**config.mk**
```make
export PLATFORM = asap7
export DESIGN_NAME = saida
export DESIGN_NICKNAME = d
export VERILOG_FILES = /design/src/rtl/saida_pkg.sv /design/src/rtl/saida_hex7seg.sv /design/src/rtl/saida.sv
export SDC_FILE = /design/constraint.sdc
export NUM_CORES = 1
export LEC_CHECK = 0
export CAP_MARGIN = 15
export CORE_ASPECT_RATIO = 1.5
export CORE_MARGIN = 2.5
export CORE_UTILIZATION = 61
export CORNER = BC
export CTS_BUF_LIST = BUFx4_ASAP7_75t_R BUFx8_ASAP7_75t_R BUFx16f_ASAP7_75t_R
export CTS_CLUSTER_DIAMETER = 8
export DETAILED_ROUTE_END_ITERATION = 12
export DONT_BUFFER_PORTS = 1
export PLACE_DENSITY = 0.8
export SLEW_MARGIN = 10
export SYNTH_ARGS = -nofsm -noshare
export SYNTH_HDL_FRONTEND = slang
export SYNTH_SLANG_ARGS = --single-unit
export TNS_END_PERCENT = 1
```
**constraint.sdc**
```tcl
# times in ps, capacitances in fF
create_clock -name clk -period 430 [get_ports clk]
set_input_delay 43 -clock clk [delete_from_list [all_inputs] [get_ports clk]]
set_output_delay 43 -clock clk [all_outputs]
set_load 1 [all_outputs]
```
**src/rtl/saida_pkg.sv**
```systemverilog
// Shared constants and types for the saida output display block.
package saida_pkg;

  localparam int SAIDA_DEPTH       = 16;
  localparam int SAIDA_AW          = 4;
  localparam int SAIDA_SYNC_STAGES = 2;

  // All segments off (segments are active-low).
  localparam logic [6:0] SEG_BLANK = 7'h7F;

  // Active-low gfedcba patterns for hex digits 0..F.
  localparam logic [6:0] HEX_SEG [16] = '{
    7'h40, 7'h79, 7'h24, 7'h30, 7'h19, 7'h12, 7'h02, 7'h78,
    7'h00, 7'h10, 7'h08, 7'h03, 7'h46, 7'h21, 7'h06, 7'h0E
  };

  // Display FSM: EMPTY while nothing is stored, SHOW while a word is on display.
  typedef enum logic [0:0] {
    EMPTY = 1'b0,
    SHOW  = 1'b1
  } state_t;

endpackage

```
**src/rtl/saida_hex7seg.sv**
```systemverilog
// One hex digit to active-low 7-segment decoder with a blanking input.
module hex7seg
  import saida_pkg::*;
(
  input  logic [3:0] i_nibble,
  input  logic       i_blank,
  output logic [6:0] o_seg
);

  // Table lookup; blank overrides the digit.
  always_comb begin
    o_seg = HEX_SEG[i_nibble];
    if (i_blank) o_seg = SEG_BLANK;
  end

endmodule

```
**src/rtl/saida.sv**
```systemverilog
// saida: CPU result FIFO stepped through on LEDs / 7-segment displays by a
// push-button. Words are pushed by the CPU and popped by button presses.
//
// Strobe semantics: write is sampled on every rising edge and pushes one word
// per cycle while high; it is accepted when the FIFO was not full on the
// previous cycle, or when a pop happens in the same cycle. A rejected push
// sets the sticky overflow flag. A pop is one synchronised button edge while
// a word is on display; pops with nothing stored are ignored.
module saida
  import saida_pkg::*;
#(
  parameter int DEPTH       = SAIDA_DEPTH,
  parameter int AW          = SAIDA_AW,
  parameter int SYNC_STAGES = SAIDA_SYNC_STAGES
) (
  input  logic          clk,
  input  logic          reset,
  input  logic [31:0]   _input,
  input  logic          write,
  input  logic          switchNext,
  input  logic          switchHalf,
  output logic [15:0]   output_,
  output logic [6:0]    hex0,
  output logic [6:0]    hex1,
  output logic [6:0]    hex2,
  output logic [6:0]    hex3,
  output logic          full,
  output logic          empty,
  output logic [AW:0]   count,
  output logic          overflow
);

  localparam logic [AW:0] FULL_CNT = (AW+1)'(DEPTH);

  logic [31:0]            r_mem [DEPTH];
  logic [AW-1:0]          r_wr_ptr;
  logic [AW-1:0]          r_rd_ptr;
  logic [AW:0]            r_count;
  logic                   r_full;
  logic                   r_empty;
  logic                   r_overflow;
  logic [SYNC_STAGES-1:0] r_sync;
  logic                   r_sync_prev;
  state_t                 r_state;
  logic [15:0]            r_output;

  logic                   w_next_pulse;
  logic                   w_do_pop;
  logic                   w_do_push;
  logic [AW:0]            w_count_next;
  state_t                 w_state_next;
  logic                   w_blank;

  // Button synchroniser chain plus one delay flop for edge detection.
  always_ff @(posedge clk or negedge reset) begin
    if (!reset) begin
      r_sync      <= '0;
      r_sync_prev <= 1'b0;
    end else begin
      r_sync      <= {r_sync[SYNC_STAGES-2:0], switchNext};
      r_sync_prev <= r_sync[SYNC_STAGES-1];
    end
  end

  // Push/pop qualification and next-count / next-state computation.
  always_comb begin
    w_next_pulse = r_sync[SYNC_STAGES-1] & ~r_sync_prev;
    w_do_pop     = w_next_pulse & ~r_empty & (r_state == SHOW);
    w_do_push    = write & (~r_full | w_do_pop);
    w_count_next = r_count;
    case ({w_do_push, w_do_pop})
      2'b10:   w_count_next = r_count + 1'b1;
      2'b01:   w_count_next = r_count - 1'b1;
      default: w_count_next = r_count;
    endcase
    w_state_next = (w_count_next != '0) ? SHOW : EMPTY;
  end

  // Storage array; not reset, stale contents are unreachable after reset.
  always_ff @(posedge clk) begin
    if (w_do_push) r_mem[r_wr_ptr] <= _input;
  end

  // Pointers, occupancy flags, overflow and FSM state.
  always_ff @(posedge clk or negedge reset) begin
    if (!reset) begin
      r_wr_ptr   <= '0;
      r_rd_ptr   <= '0;
      r_count    <= '0;
      r_full     <= 1'b0;
      r_empty    <= 1'b1;
      r_overflow <= 1'b0;
      r_state    <= EMPTY;
    end else begin
      if (w_do_push) r_wr_ptr <= r_wr_ptr + 1'b1;
      if (w_do_pop)  r_rd_ptr <= r_rd_ptr + 1'b1;
      if (write && !w_do_push) r_overflow <= 1'b1;
      r_count <= w_count_next;
      r_full  <= (w_count_next == FULL_CNT);
      r_empty <= (w_count_next == '0);
      r_state <= w_state_next;
    end
  end

  // Registered display word: selected half of the head entry, zero when empty.
  always_ff @(posedge clk or negedge reset) begin
    if (!reset) begin
      r_output <= '0;
    end else if (r_state == SHOW) begin
      r_output <= switchHalf ? r_mem[r_rd_ptr][31:16] : r_mem[r_rd_ptr][15:0];
    end else begin
      r_output <= '0;
    end
  end

  assign w_blank  = (r_state == EMPTY);
  assign output_  = r_output;
  assign full     = r_full;
  assign empty    = r_empty;
  assign count    = r_count;
  assign overflow = r_overflow;

  hex7seg u_hex0 (.i_nibble(r_output[3:0]),   .i_blank(w_blank), .o_seg(hex0));
  hex7seg u_hex1 (.i_nibble(r_output[7:4]),   .i_blank(w_blank), .o_seg(hex1));
  hex7seg u_hex2 (.i_nibble(r_output[11:8]),  .i_blank(w_blank), .o_seg(hex2));
  hex7seg u_hex3 (.i_nibble(r_output[15:12]), .i_blank(w_blank), .o_seg(hex3));

endmodule
```
After elaboration in Yosys (flattened, before gate mapping)
Memory sizes are Yosys's and may differ from the RTL's.
Cells that the tools add are included.
{ "op_classes": {"add_sub_neg": 4, "order_cmp": 4, "eq_ne": 3, "mux": 18, "n_bitwise": 12, "n_reduce_logical": 4} }
{ "op_table": {"columns": ["op", "count"], "rows": [
  ["two-way mux 7 bit", 12],
  ["two-way mux 16 bit", 2],
  ["greater-or-equal comparator 5 bit (second input constant)", 4],
  ["NOT 4 -> 5 bit", 4],
  ["one-hot mux 5 bit (2 select lines)", 1],
  ["adder 4 x 1 -> 4 bit (second input constant)", 2],
  ["adder 5 x 1 -> 5 bit (second input constant)", 1],
  ["equality test 5 bit (second input constant)", 1],
  ["zero test 5 bit", 1],
  ["nonzero test 5 bit", 1],
  ["subtractor 5 x 1 -> 5 bit (second input constant)", 1],
  ["bitwise AND 1 bit", 4],
  ["two-way mux 1 bit", 3],
  ["NOT 1 bit", 3],
  ["equality test 2 x 1 -> 1 bit (second input constant)", 1],
  ["equality test 2 bit (second input constant)", 1],
  ["logical AND 1 bit", 1],
  ["zero test 1 bit", 1],
  ["bitwise OR 1 bit", 1]
]} }
{ "word_totals": {"regBits": 36, "mem_bits_rw": 512, "rom_bits": 448, "out_inout_bits": 52, "memories": 5} }
{ "memory_table": {"columns": ["name", "depth", "word_bits", "read_ports", "rd_clocked_by_memory_dff", "write_ports", "line", "text"], "rows": [
  ["r_mem", 16, 32, 1, 0, 1, "saida.sv:35", "logic [31:0] r_mem [DEPTH];"],
  ["(no name shown)", 16, 7, 1, 0, 0, "saida_hex7seg.sv:12", "o_seg = HEX_SEG[i_nibble];"],
  ["(no name shown)", 16, 7, 1, 0, 0, "saida_hex7seg.sv:12", null],
  ["(no name shown)", 16, 7, 1, 0, 0, "saida_hex7seg.sv:12", null],
  ["(no name shown)", 16, 7, 1, 0, 0, "saida_hex7seg.sv:12", null]
]} }

Longest topological paths before layout
Gate-level depths: netlist of run 1.
{ "depth": {"word_depth": 10, "mapped_depth": 10, "mapped_depth_nobuf": 10} }

Cells and area by module
A second synthesis of run 1 with hierarchy kept.
{ "hier_totals": {"cells_unflattened": 2784, "hier_area_um2": 370.638} }
{ "modules_own_cells": {"columns": ["module", "instances", "cells_per_inst", "area_each_um2", "seq_area_each_um2"], "rows": [
  ["saida", 1, 2634, 355.169, 162.946],
  ["hex7seg at u_hex1 ...", 3, 37, 3.878, 0.000],
  ["hex7seg at u_hex0", 1, 39, 3.835, 0.000]
]} }

Least setup slack after synthesis of run 1
Ideal clock, no wire load.
{ "synth_timing": {"path_type": "register to register", "startpoint": "reg r_state", "endpoint": "reg r_full, in the netlist full", "arrival_ps": 233.2, "required_ps": 415.1, "setup_slack_ps": 181.9, "path_stages_with_launch": 9, "n_path_buf": 0, "cell_sequence": "DFFASRHQNx1 > OR5x1 > INVx1 > FAx1 > OR3x1 > OAI22x1 > XNOR2x2 > INVx2 > AND4x1"} }
{ "synth_between": {"elab_chain_len": 6} }
{ "synth_rtl": {"columns": ["item", "line", "text"], "rows": [
  ["start: declaration", "saida.sv:44", "state_t r_state;"],
  ["start signal: assignment", "saida.sv:101", "r_state <= w_state_next;"],
  ["bitwise AND 1 bit *", "saida.sv:68", "w_do_pop = w_next_pulse & ~r_empty & (r_state == SHOW);"],
  ["bitwise OR 1 bit", "saida.sv:69", "w_do_push = write & (~r_full | w_do_pop);"],
  ["bitwise AND 1 bit", "saida.sv:69", null],
  ["equality test 2 x 1 -> 1 bit or equality test 2 bit (tied branches)", "saida.sv:71", "case ({w_do_push, w_do_pop})"],
  ["one-hot mux 5 bit (2 select lines) *", "saida.sv:71", null],
  ["named net w_count_next[4]", "saida.sv:50", "logic [AW:0] w_count_next;"],
  ["equality test 5 bit *", "saida.sv:99", "r_full <= (w_count_next == FULL_CNT);"],
  ["end signal: assignment", "saida.sv:99", null],
  ["end: declaration", "saida.sv:39", "logic r_full;"]
]} }
Mark *: on every way through the listed nets, which the timed path passes. The rest lies on a longest branch.
A chain may end at the register's enable or synchronous reset.

Worst setup path after layout of run 1
{ "layout_timing": {"startpoint": "reg r_rd_ptr[0]", "endpoint": "reg r_output[9], in the netlist output_[9]"} }
{ "layout_between": {"elab_chain_len": 3} }
{ "layout_rtl": {"columns": ["item", "line", "text"], "rows": [
  ["start: declaration", "saida.sv:37", "logic [AW-1:0] r_rd_ptr;"],
  ["start signal: assignment", "saida.sv:96", "if (w_do_pop) r_rd_ptr <= r_rd_ptr + 1'b1;"],
  ["memory read (16 x 32 bit)", null, null],
  ["two-way mux 16 bit", "saida.sv:110", "r_output <= switchHalf ? r_mem[r_rd_ptr][31:16] : r_mem[r_rd_ptr][15:0];"],
  ["two-way mux 16 bit", "saida.sv:109", "end else if (r_state == SHOW) begin"],
  ["end signal: assignment", "saida.sv:110", null],
  ["end: declaration", "saida.sv:45", "logic [15:0] r_output;"]
]} }
No other way between the ends.

==> flow_metrics.env, run 1 <==
export IMPL_status="finished, final reports clean"
export IMPL_yosys_top_cells_area="DFFHQNx1, NAND2x1, OA21x2"
export IMPL_rsz0062_at_grt="no"
export IMPL_fin_crit_sh_pct=76.3
export IMPL_synth_area_leader_cell="DFFHQNx1"
export IMPL_die_x_um=25.4
export IMPL_setup_violations=0
export IMPL_drc_errors=0
export IMPL_antenna_left=0
export IMPL_fin_skew_ps=12.1
export IMPL_peakVddDrop_uv=9130
export IMPL_cts_root_buf="BUFx8"
export IMPL_grt_usage_pct=10.0
export IMPL_clk_path_buf_depth=3
export IMPL_grt_pass1_vias=22200
export IMPL_die_y_um=35.5
export IMPL_ys_ff_latch=548
export IMPL_clock_latency_ps=79
export IMPL_avgSynthCellArea_um2=0.134
export IMPL_cp_data_required_time_ps=486
export IMPL_drt_m2_wl_um=2880
export IMPL_wl_per_cell_um=2.60
export IMPL_yosysWarnings=1
export IMPL_wl_m4_um=804
export IMPL_gp_congestion=0.564
export IMPL_via_per_inst=8.19
export IMPL_cts_tree="done"
export IMPL_synth_xor_area_share_pct=0.677
export IMPL_cts_sinks=548
export IMPL_final_setup_tns_ps=0
export IMPL_synth_compound_gate_area_share_pct=27.5
export IMPL_netlist_area_leader_share_pct=39.4
export IMPL_yosys_cell_count_top_type="NAND2x1"
export IMPL_cts_max_level=1
export IMPL_diodes=0
export IMPL_place_ws_ps=132
export IMPL_dr_first_iter_drc_count=577
export IMPL_grt_max_degree=92
export IMPL_dpl_hpwl_um=4940
export IMPL_final_nets=2827
export IMPL_vias=24800
export IMPL_hp_class="input port to flip-flop"
export IMPL_cts_buffers=27
export IMPL_drv_cap=0
export IMPL_synthAdderAreaFrac_pct=0.0539
export IMPL_yosys_area_share_simple_pct=20.7
export IMPL_crit_type="flip-flop to flip-flop"
export IMPL_yosys_top_cells_count="NAND2x1, OA21x2, DFFHQNx1, AO21x1, AND2x2"
export IMPL_ys_flop_type="DFFHQNx1"
export IMPL_cp_start_kind="flip-flop"
export IMPL_seq_area_frac_synth_pct=43.0
export IMPL_areaGrowthSynthToFinish_pct=2.09
export IMPL_coreArea_um2=614
export IMPL_endpoint_kind="flip-flop"
export IMPL_critPathArrivalTime_ps=384
export IMPL_cts_resized_gates=0
export IMPL_rows=112
export IMPL_overflow=0
export IMPL_io_buffers=0
export IMPL_drive_gt1_share_pct=38.1
export IMPL_cp_max_fo=75
export IMPL_fmax_mhz=3050
export IMPL_cts_reportedPaths_clkPinSlew_ps=15
export IMPL_grt_pass1_wl_um=12000
export IMPL_initial_core_util_pct=61.7
export IMPL_tightest_slew_ps=197
export IMPL_min_period_ps=328
export IMPL_leakagePower_nw=237
export IMPL_wl_m3_um=4080
export IMPL_netlist_instances=2838
export IMPL_setup_slack_ps=102
export IMPL_ys_async_sr_fraction_pct=6.57
export IMPL_syn_area_um2=379
export IMPL_die_area_um2=901
export IMPL_max_slew_margin_pct=38.4
export IMPL_synth_comb_area_leader="compound AO/OA/AOI/OAI gates"
export IMPL_ys_types=37
export IMPL_drv_slew=0
export IMPL_p_per_area_nw_per_um2=28000
export IMPL_hold_violations=0
export IMPL_first_pass_iters=4
export IMPL_postRouteWirelength_um=7880
export IMPL_io_pins=89
## worst paths after layout
path / startpoint / endpoint / slack, ps / depth (start not counted)
min in group asynchronous: reset / r_rd_ptr[3] / 5 / 3
worst min register to register: r_sync[0] / r_sync[1] / 30 / 1
max in group asynchronous: reset / output_[12] / 364 / 4
worst max register to register: r_rd_ptr[0] / output_[9] / 102 / 7
worst max-delay path: r_rd_ptr[0] / output_[9] / 102 / 7
worst min-delay path: _input[24] / r_mem[11][24] / 2 / 2
## worst max-delay path, cell delays in order (launching register included)
cell and delay (ps):
DFFASRHQNx1 60, BUFx6f 28, BUFx6f 41, AND2x2 36
AO21x1 16, AO221x1 25, OAI22x1 17, AO32x1 24
## where the power goes
part | switching [mW] | internal [mW]
clock network | 0.678 | 0.665
logic | 2.15 | 2.85
registers | 0.803 | 3.70
## placed cells by master, fill, tap and decap left out, types with 2 or more instances in the layout
| cell type | netlist | final |
|---|---|---|
| BUFx8 | 0 | 6 |
| BUFx4 | 0 | 5 |
| AO21x1 | 191 | 191 |
| NOR2x1 | 15 | 15 |
| BUFx6f | 18 | 18 |
| DFFASRHQNx1 | 36 | 36 |
| OR3x1 | 24 | 24 |
| AOI22x1 | 16 | 16 |
| AO22x1 | 32 | 32 |
| AND3x1 | 16 | 16 |
| AOI21x1 | 3 | 3 |
| BUFx16f | 0 | 26 |
| BUFx3 | 33 | 25 |
| AO32x1 | 16 | 16 |
| DFFHQNx1 | 512 | 512 |
| NAND2x1 | 624 | 624 |
| OA33x2 | 16 | 16 |
| OAI22x1 | 17 | 17 |
| OR2x2 | 11 | 11 |
| AND4x1 | 4 | 4 |
| AO221x1 | 55 | 55 |
| OR4x2 | 0 | 12 |
| OA21x2 | 533 | 533 |
| AND2x2 | 179 | 179 |
| INVx2 | 2 | 7 |
| TIEHIx1 | 1 | 36 |
| INVx8 | 0 | 2 |
| BUFx2 | 173 | 105 |
| OR5x2 | 0 | 4 |
| INVx1 | 138 | 139 |
| XNOR2x2 | 15 | 15 |
| OA211x2 | 96 | 96 |
## per-layer routing
layer	global-route usage (%)	up-vias	part of all wire [%]
M4	1.48	94	10
M1	-	9411	-
M3	22.2	1478	52
M6	0	0	0
M2	23.2	13900	36
M5	1.19	0	1.5
M7	0	-	0
## metrics by stage
step	instances	total power [mW]	instance area [µm²]	hold slack (ps)	utilization (%)
floorplan	2873	9.05	380	17.2	-
global placement	2879	9.34	368	30.3	59.9
detailed placement	2879	9.40	368	30.1	59.9
CTS	3031	10.8	387	0.00374	63.0
global route	3033	11.1	387	0.206	63.0
finish	3033	10.8	387	2.28	63.0
## final cells by class
cell class,count,area (µm²)
Multi-Input combinational cell,1887,186
Sequential cell,548,163
Clock inverter,12,1.46
Timing Repair Buffer,148,12.5
Tap cell,224,6.53
Inverter,141,6.23
Clock buffer,37,9.90
Fill cell,2936,227
Tie cell,36,1.57
## repair_timing
item	in CTS	in global routing
setup buffers	0	0
endpoints found under the hold margin	553	3
hold buffers	103	2
setup endpoints to repair	0	0
## cells by family after synthesis
| kind of cell | after synthesis |
|---|---|
| AO/OA/AOI/OAI | 977 |
| XOR/XNOR | 16 |
| adder cells (fa/ha/maj) | 1 |
| buffers and inverters | 402 |
| flip-flops | 548 |
| other | 1 |
| AND/OR/NAND/NOR | 893 |
## registers in the layout (all words and copies together), names as in the netlist
signal and flops:
count 5, empty 1, full 1, output_ 16, overflow 1, r_mem 512
r_rd_ptr 4, r_state 1, r_sync 2, r_sync_prev 1, r_wr_ptr 4
Note: power is estimated with default switching activity, not from simulation.
==> run 2, diff against run 1 <==
--- a/config.mk
+++ b/config.mk
@@ -5,6 +5,7 @@
 export SDC_FILE = /design/constraint.sdc
 export NUM_CORES = 1
 export LEC_CHECK = 0
+export ABC_AREA = 1
 export CAP_MARGIN = 15
 export CORE_ASPECT_RATIO = 1.5
 export CORE_MARGIN = 2.5
==> constraint.sdc (replaced) <==
# times in ps, capacitances in fF
create_clock -name clk -period 320 [get_ports clk]
set_input_delay 32 -clock clk [delete_from_list [all_inputs] [get_ports clk]]
set_output_delay 32 -clock clk [all_outputs]
set_load 1 [all_outputs]
==> run 2 against run 1 <==
  * Maximum frequency is 7.0% higher
  * Sequential share of layout area is 3.2 points lower
  * Critical path type unchanged
  * Via count is 11% higher
  * Total power is 31% higher
==> flow_metrics.env, run 2 <==
export IMPL_yosys_top_cells_count="AO21x1, DFFHQNx1, NOR2x1, INVx1, OA21x2"
export IMPL_drv_cap=0
export IMPL_fmax_mhz=3260
export IMPL_drc_errors=0
export IMPL_yosys_top_cells_area="DFFHQNx1, AO21x1, NOR2x1"
export IMPL_cts_root_buf="BUFx8"
export IMPL_fin_cells=3604
export IMPL_final_common_cell="AO21x1"
export IMPL_min_period_ps=307
export IMPL_io_pins=89
export IMPL_endpoint_kind="flip-flop"
export IMPL_regMostFlops="r_mem"
export IMPL_grt_util_m4_pct=1.99
export IMPL_clock_latency_ps=80
export IMPL_final_setup_tns_ps=0
export IMPL_postCtsHoldBufs=196
export IMPL_ys_async_sr_fraction_pct=6.57
export IMPL_post_cts_setup_buffer_count=0
export IMPL_timing_rr_start="r_sync[1]"
export IMPL_cts_buffers=28
export IMPL_ys_flop_type="DFFHQNx1"
export IMPL_netlist_area_leader_share_pct=37.7
export IMPL_coreArea_um2=638
export IMPL_busiest_layer="M3"
export IMPL_m2_usage_pct=24.7
export IMPL_max_slew_margin_pct=44.1
export IMPL_postRouteWirelength_um=8920
export IMPL_cts_max_level=1
export IMPL_die_y_um=36.2
export IMPL_overflow=0
export IMPL_final_cell_mix="AO21x1, DFFHQNx1, NOR2x1, INVx1, OA21x2"
export IMPL_areaGrowthSynthToFinish_pct=5.81
export IMPL_startpoint="r_sync[1]"
export IMPL_cp_max_fo=24
export IMPL_drv_slew=0
export IMPL_p_per_area_nw_per_um2=33800
export IMPL_fin_skew_ps=9.81
export IMPL_cts_sinks=548
export IMPL_io_buffers=0
export IMPL_place_inst=3357
export IMPL_leakagePower_nw=239
export IMPL_cts_tree="done"
export IMPL_grt_max_degree=146
export IMPL_die_x_um=25.8
export IMPL_hp_class="input port to flip-flop"
export IMPL_via_per_inst=7.68
export IMPL_p_total_mw=14.2
export IMPL_clk_path_buf_depth=3
export IMPL_first_pass_iters=4
export IMPL_dr_first_iter_drc_count=665
export IMPL_setup_violations=0
export IMPL_rsz0062_at_grt="no"
export IMPL_peakVddDrop_uv=14800
export IMPL_place_ws_ps=30.2
export IMPL_vias=27700
export IMPL_tightest_slew_ps=179
export IMPL_design_area_um2=419
export IMPL_yosys_cell_count_top_type="AO21x1"
export IMPL_largest_reg_flops=512
export IMPL_gp_congestion=0.571
export IMPL_dpl_instance_area_um2=392
export IMPL_hold_violations=0
export IMPL_cp_start_kind="flip-flop"
export IMPL_syn_area_um2=396
export IMPL_crit_type="flip-flop to flip-flop"
export IMPL_grt_usage_pct=11.1
export IMPL_avgSynthCellArea_um2=0.121
export IMPL_ys_types=33
export IMPL_final_nets=3393
export IMPL_grt_pass1_vias=25300
export IMPL_diodes=0
export IMPL_globalRoutem3Util_pct=24.8
export IMPL_ys_ff_latch=548
export IMPL_synth_area_leader_cell="DFFHQNx1"
export IMPL_fin_crit_sh_pct=95.8
export IMPL_cts_resized_gates=0
export IMPL_seq_area_frac_synth_pct=41.2
export IMPL_critPathArrivalTime_ps=374
export IMPL_grt_pass1_wl_um=13600
export IMPL_die_area_um2=934
export IMPL_antenna_left=0
export IMPL_setup_slack_ps=13.4
export IMPL_min_from="_input[27]"
export IMPL_yosysWarnings=1
export IMPL_netlist_instances=3260
export IMPL_dpl_hpwl_um=5560
export IMPL_cp_data_required_time_ps=388
export IMPL_cts_reportedPaths_clkPinSlew_ps=16
export IMPL_initial_core_util_pct=62.0
export IMPL_rows=114
export IMPL_drive_gt1_share_pct=20.1
export IMPL_status="finished, final reports clean"
export IMPL_wl_per_cell_um=2.48
## run 2: changes by cell type after synthesis, moves of 23 or more
| cell | before | now |
|---|---|---|
| AND2x2 | 179 | 8 |
| AO21x1 | 191 | 639 |
| AO22x1 | 32 | 0 |
| NAND2x1 | 624 | 274 |
| INVx1 | 138 | 468 |
| AOI21x1 | 3 | 51 |
| NOR2x1 | 15 | 470 |
| BUFx6f | 18 | 41 |
| OAI21x1 | 1 | 120 |
| BUFx4f | 25 | 0 |
| AO221x1 | 55 | 30 |
| OA211x2 | 96 | 7 |
| OA21x2 | 533 | 304 |
## run 2: layout make-up
cell class              instances  area, µm²
flip-flops and latches        548        163
clock buffers                  36       10.7
fillers                      3309        219
inverters                     470       20.7
multi-input cells            2002        191
repair buffers                269       22.7
tie cells                      36       1.57
clock inverters                15       2.38
well taps                     228       6.65
## run 2: report_power, final
| part | switching (mW) | internal [mW] |
|---|---|---|
| combinational | 3.70 | 3.20 |
| clock | 0.972 | 0.985 |
| sequential | 0.570 | 4.74 |
## run 2: metrics by stage
stage                     hold slack (ps)  utilization [%]
final                                2.52             65.6
after global routing                 3.11             65.6
after CTS                          0.0208             65.6
after detailed placement             19.9             61.3
after global placement               19.9             61.3
after floorplan                      6.21                -
## run 2: metal layers
metal,part of all wire (%),routed length (µm)
M7,0,0
M6,0.011,1
M5,1.8,163
M4,12,1070
M3,52,4660
M2,34,3020
## run 2: path summary, 6_finish.rpt
kind,slack [ps],to,depth (start not counted)
max,13,r_mem[9][12],11
min,3,r_mem[4][27],4
max reg2reg,13,r_mem[9][12],11
min reg2reg,33,r_sync[1],1
max in group asynchronous,249,r_wr_ptr[3],6
min in group asynchronous,6,empty,6
## run 2: critical path, stage by stage, from the launching register on
cell and delay, ps:
DFFASRHQNx1 49, INVx2 13, NAND2x2 10, NOR2x2 17, NOR2x2 13, NOR2x2 18
AND3x1 46, NAND2x2 38, BUFx6f 30, NAND2x1 14, OA21x2 17, BUFx2 12
## run 2: logic make-up (layout without fill, tap and decap cells)
| group | count (synthesis) | in the layout | synth area share (%) |
|---|---|---|---|
| XOR/XNOR | 10 | 10 | 0.405 |
| flip-flops | 548 | 548 | 41.2 |
| other | 1 | 36 | 0.0110 |
| AO/OA/AOI/OAI | 1171 | 1171 | 29.3 |
| adder cells (fa/ha/maj) | 1 | 1 | 0.0516 |
| AND/OR/NAND/NOR | 820 | 820 | 18.6 |
| buffers and inverters | 709 | 790 | 10.5 |
==> run 3, diff against run 2 <==
--- a/config.mk
+++ b/config.mk
@@ -5,7 +5,7 @@
 export SDC_FILE = /design/constraint.sdc
 export NUM_CORES = 1
 export LEC_CHECK = 0
-export ABC_AREA = 1
+export ABC_AREA = 0
 export CAP_MARGIN = 15
 export CORE_ASPECT_RATIO = 1.5
 export CORE_MARGIN = 2.5
==> run 3 against run 2 <==
  * Utilization shrank 1.3 points
  * Global-route usage is 0.72 points lower
  * Worst setup slack better by 9.7 ps
  * Die area down 3.6%
  * Highest routed layer is now M5
==> flow_metrics.env, run 3 (synthesized netlist as in run 1, its figures left out) <==
export IMPL_status="finished, final reports clean"
export IMPL_min_from="_input[17]"
export IMPL_coreArea_um2=614
export IMPL_timing_rr_start="r_rd_ptr[0]"
export IMPL_rows=112
export IMPL_dr_first_iter_drc_count=635
export IMPL_final_setup_tns_ps=0
export IMPL_die_area_um2=901
export IMPL_die_y_um=35.5
export IMPL_postRouteWirelength_um=8110
export IMPL_largest_reg_flops=512
export IMPL_final_nets=2897
export IMPL_hold_violations=0
export IMPL_fmax_mhz=3370
export IMPL_path_cells="BUFx24 > AND2x2 > AO21x1 > AO221x1 > OAI22x1 > AO32x1"
export IMPL_place_ws_ps=55.7
export IMPL_critPathArrivalTime_ps=359
export IMPL_drc_errors=0
export IMPL_setup_slack_ps=23.0
export IMPL_regArea_um2=163
export IMPL_hold_path_cell_count=5
export IMPL_intPower_mw=9.81
export IMPL_slowest_stage="DFFASRHQNx1"
export IMPL_rsz0062_at_grt="no"
export IMPL_fin_crit_sh_pct=92.8
export IMPL_fin_cells=3103
export IMPL_netSwitchingPower_mw=4.93
export IMPL_critical_path_top_delay_family="compound AO/OA/AOI/OAI gates"
export IMPL_cts_max_level=1
export IMPL_hp_class="input port to flip-flop"
export IMPL_endpoint_kind="flip-flop"
export IMPL_cp_max_fo=97
export IMPL_grt_pass1_wl_um=12300
export IMPL_hold_path_endpoint="r_mem[4][17]"
export IMPL_grt_max_degree=98
export IMPL_overflow=0
export IMPL_clk_path_buf_depth=3
export IMPL_peakVddDrop_uv=11600
export IMPL_regMostFlops="r_mem"
export IMPL_rr_endpoint="output_[2]"
export IMPL_p_per_area_nw_per_um2=37300
export IMPL_clock_latency_ps=77
export IMPL_cts_root_buf="BUFx8"
export IMPL_reg2reg_depth=6
export IMPL_die_x_um=25.4
export IMPL_nFillCells=2983
export IMPL_dpl_hpwl_um=5050
export IMPL_areaGrowthSynthToFinish_pct=4.26
export IMPL_pwr_share_comb_pct=46.2
export IMPL_setup_violations=0
export IMPL_drv_cap=0
export IMPL_drt_m2_wl_um=2890
export IMPL_max_slew_margin_pct=45.7
export IMPL_initial_core_util_pct=61.7
export IMPL_p_sw_share_pct=33.5
export IMPL_final_cell_mix="NAND2x1, OA21x2, DFFHQNx1, AO21x1, AND2x2"
export IMPL_drv_slew=0
export IMPL_first_pass_iters=4
export IMPL_wl_per_cell_um=2.61
export IMPL_slowest_delay_ps=71
export IMPL_via_per_inst=8.18
export IMPL_grt_usage_pct=10.4
export IMPL_tightest_slew_ps=174
export IMPL_final_common_cell="NAND2x1"
export IMPL_crit_type="flip-flop to flip-flop"
export IMPL_wl_m4_um=868
export IMPL_diodes=0
export IMPL_cts_sinks=548
export IMPL_antenna_left=0
export IMPL_multiInputGateArea_um2=186
export IMPL_fin_skew_ps=9.69
export IMPL_p_clk_share_pct=12.9
export IMPL_sequentialPowerShare_pct=40.9
export IMPL_io_buffers=0
export IMPL_dpl_instance_area_um2=371
export IMPL_place_inst=2900
export IMPL_gp_congestion=0.572
export IMPL_cts_reportedPaths_clkPinSlew_ps=19
export IMPL_cp_start_kind="flip-flop"
export IMPL_drive_gt1_share_pct=39.6
export IMPL_regToRegSetupSlack_ps=23
export IMPL_min_period_ps=297
export IMPL_io_pins=89
export IMPL_cts_tree="done"
export IMPL_crit_buf_inv=1
export IMPL_leakagePower_nw=245
export IMPL_cp_data_required_time_ps=382
export IMPL_grt_pass1_vias=22600
export IMPL_cts_buffers=28
export IMPL_wl_m3_um=4150
export IMPL_design_area_um2=395
export IMPL_vias=25400
==> run 3: cell count changes in the layout (fill, tap and decap cells not counted), sizes merged, moves of 172 or more <==
cell	change
AO21	-448
OA21	+229
AND2	+172
INV	-331
NAND2	+332
NOR2	-457
==> run 3: tightest hold or removal path: cells and delay by family <==
kind | cells | cell delay, ps
buf+inv | 4 | 47
compound gates | 1 | 16
==> run 3: final cells by class <==
type                       instances  area share (%)
multi-input combinational       1887            47.0
sequential                       548            41.2
clock buffer                      36            2.61
clock inverter                    14           0.650
inverter                         141            1.58
tie                               36           0.399
timing repair buffer             217            4.85
tap                              224            1.65
==> run 3: worst max path at each step <==
stage,start,endpoint,cells after the start
final,r_rd_ptr[0],output_[2],6
after global routing,r_rd_ptr[0],output_[1],6
after CTS,output_[14],hex3[6],4
after detailed placement,r_sync[1],r_mem[10][19],7
after global placement,r_sync[1],r_mem[10][21],7
after floorplan,r_state,full,8
==> run 3: power groups by stage <==
stage                     sequential, mW  combinational, mW  clock, mW
after floorplan                     5.92               6.25          0
after global placement              6.10               6.50          0
after detailed placement            6.12               6.56          0
after CTS                           6.03               6.77       1.91
after global routing                6.10               7.06       1.97
final                               6.03               6.81       1.90
==> run 3: timing repair <==
action | 4_1_cts | 5_1_grt
setup buffers | 0 | 0
hold buffers | 149 | 4
resized for setup | 0 | 0
hold endpoints to repair | 573 | 12
endpoints found under the setup margin | 0 | 0
==> run 3: stage by stage <==
step | hold WS [ps] | total power [mW] | utilization [%]
after floorplan | 6.21 | 12.2 | -
after global placement | 21.1 | 12.6 | 60.4
after detailed placement | 21.3 | 12.7 | 60.4
after CTS | 0.0364 | 14.7 | 64.3
after global routing | 0.256 | 15.1 | 64.3
final | 2.88 | 14.7 | 64.3
==> run 3: routing by layer <==
metal / vias to the layer above / part of all wire [%] / global-route usage (%)
M7: - / 0 / 0
M6: 0 / 0 / 0
M5: 0 / 2.5 / 1.82
M4: 141 / 11 / 2.15
M3: 1576 / 51 / 22.5
M2: 14100 / 36 / 23.4
M1: 9551 / - / -
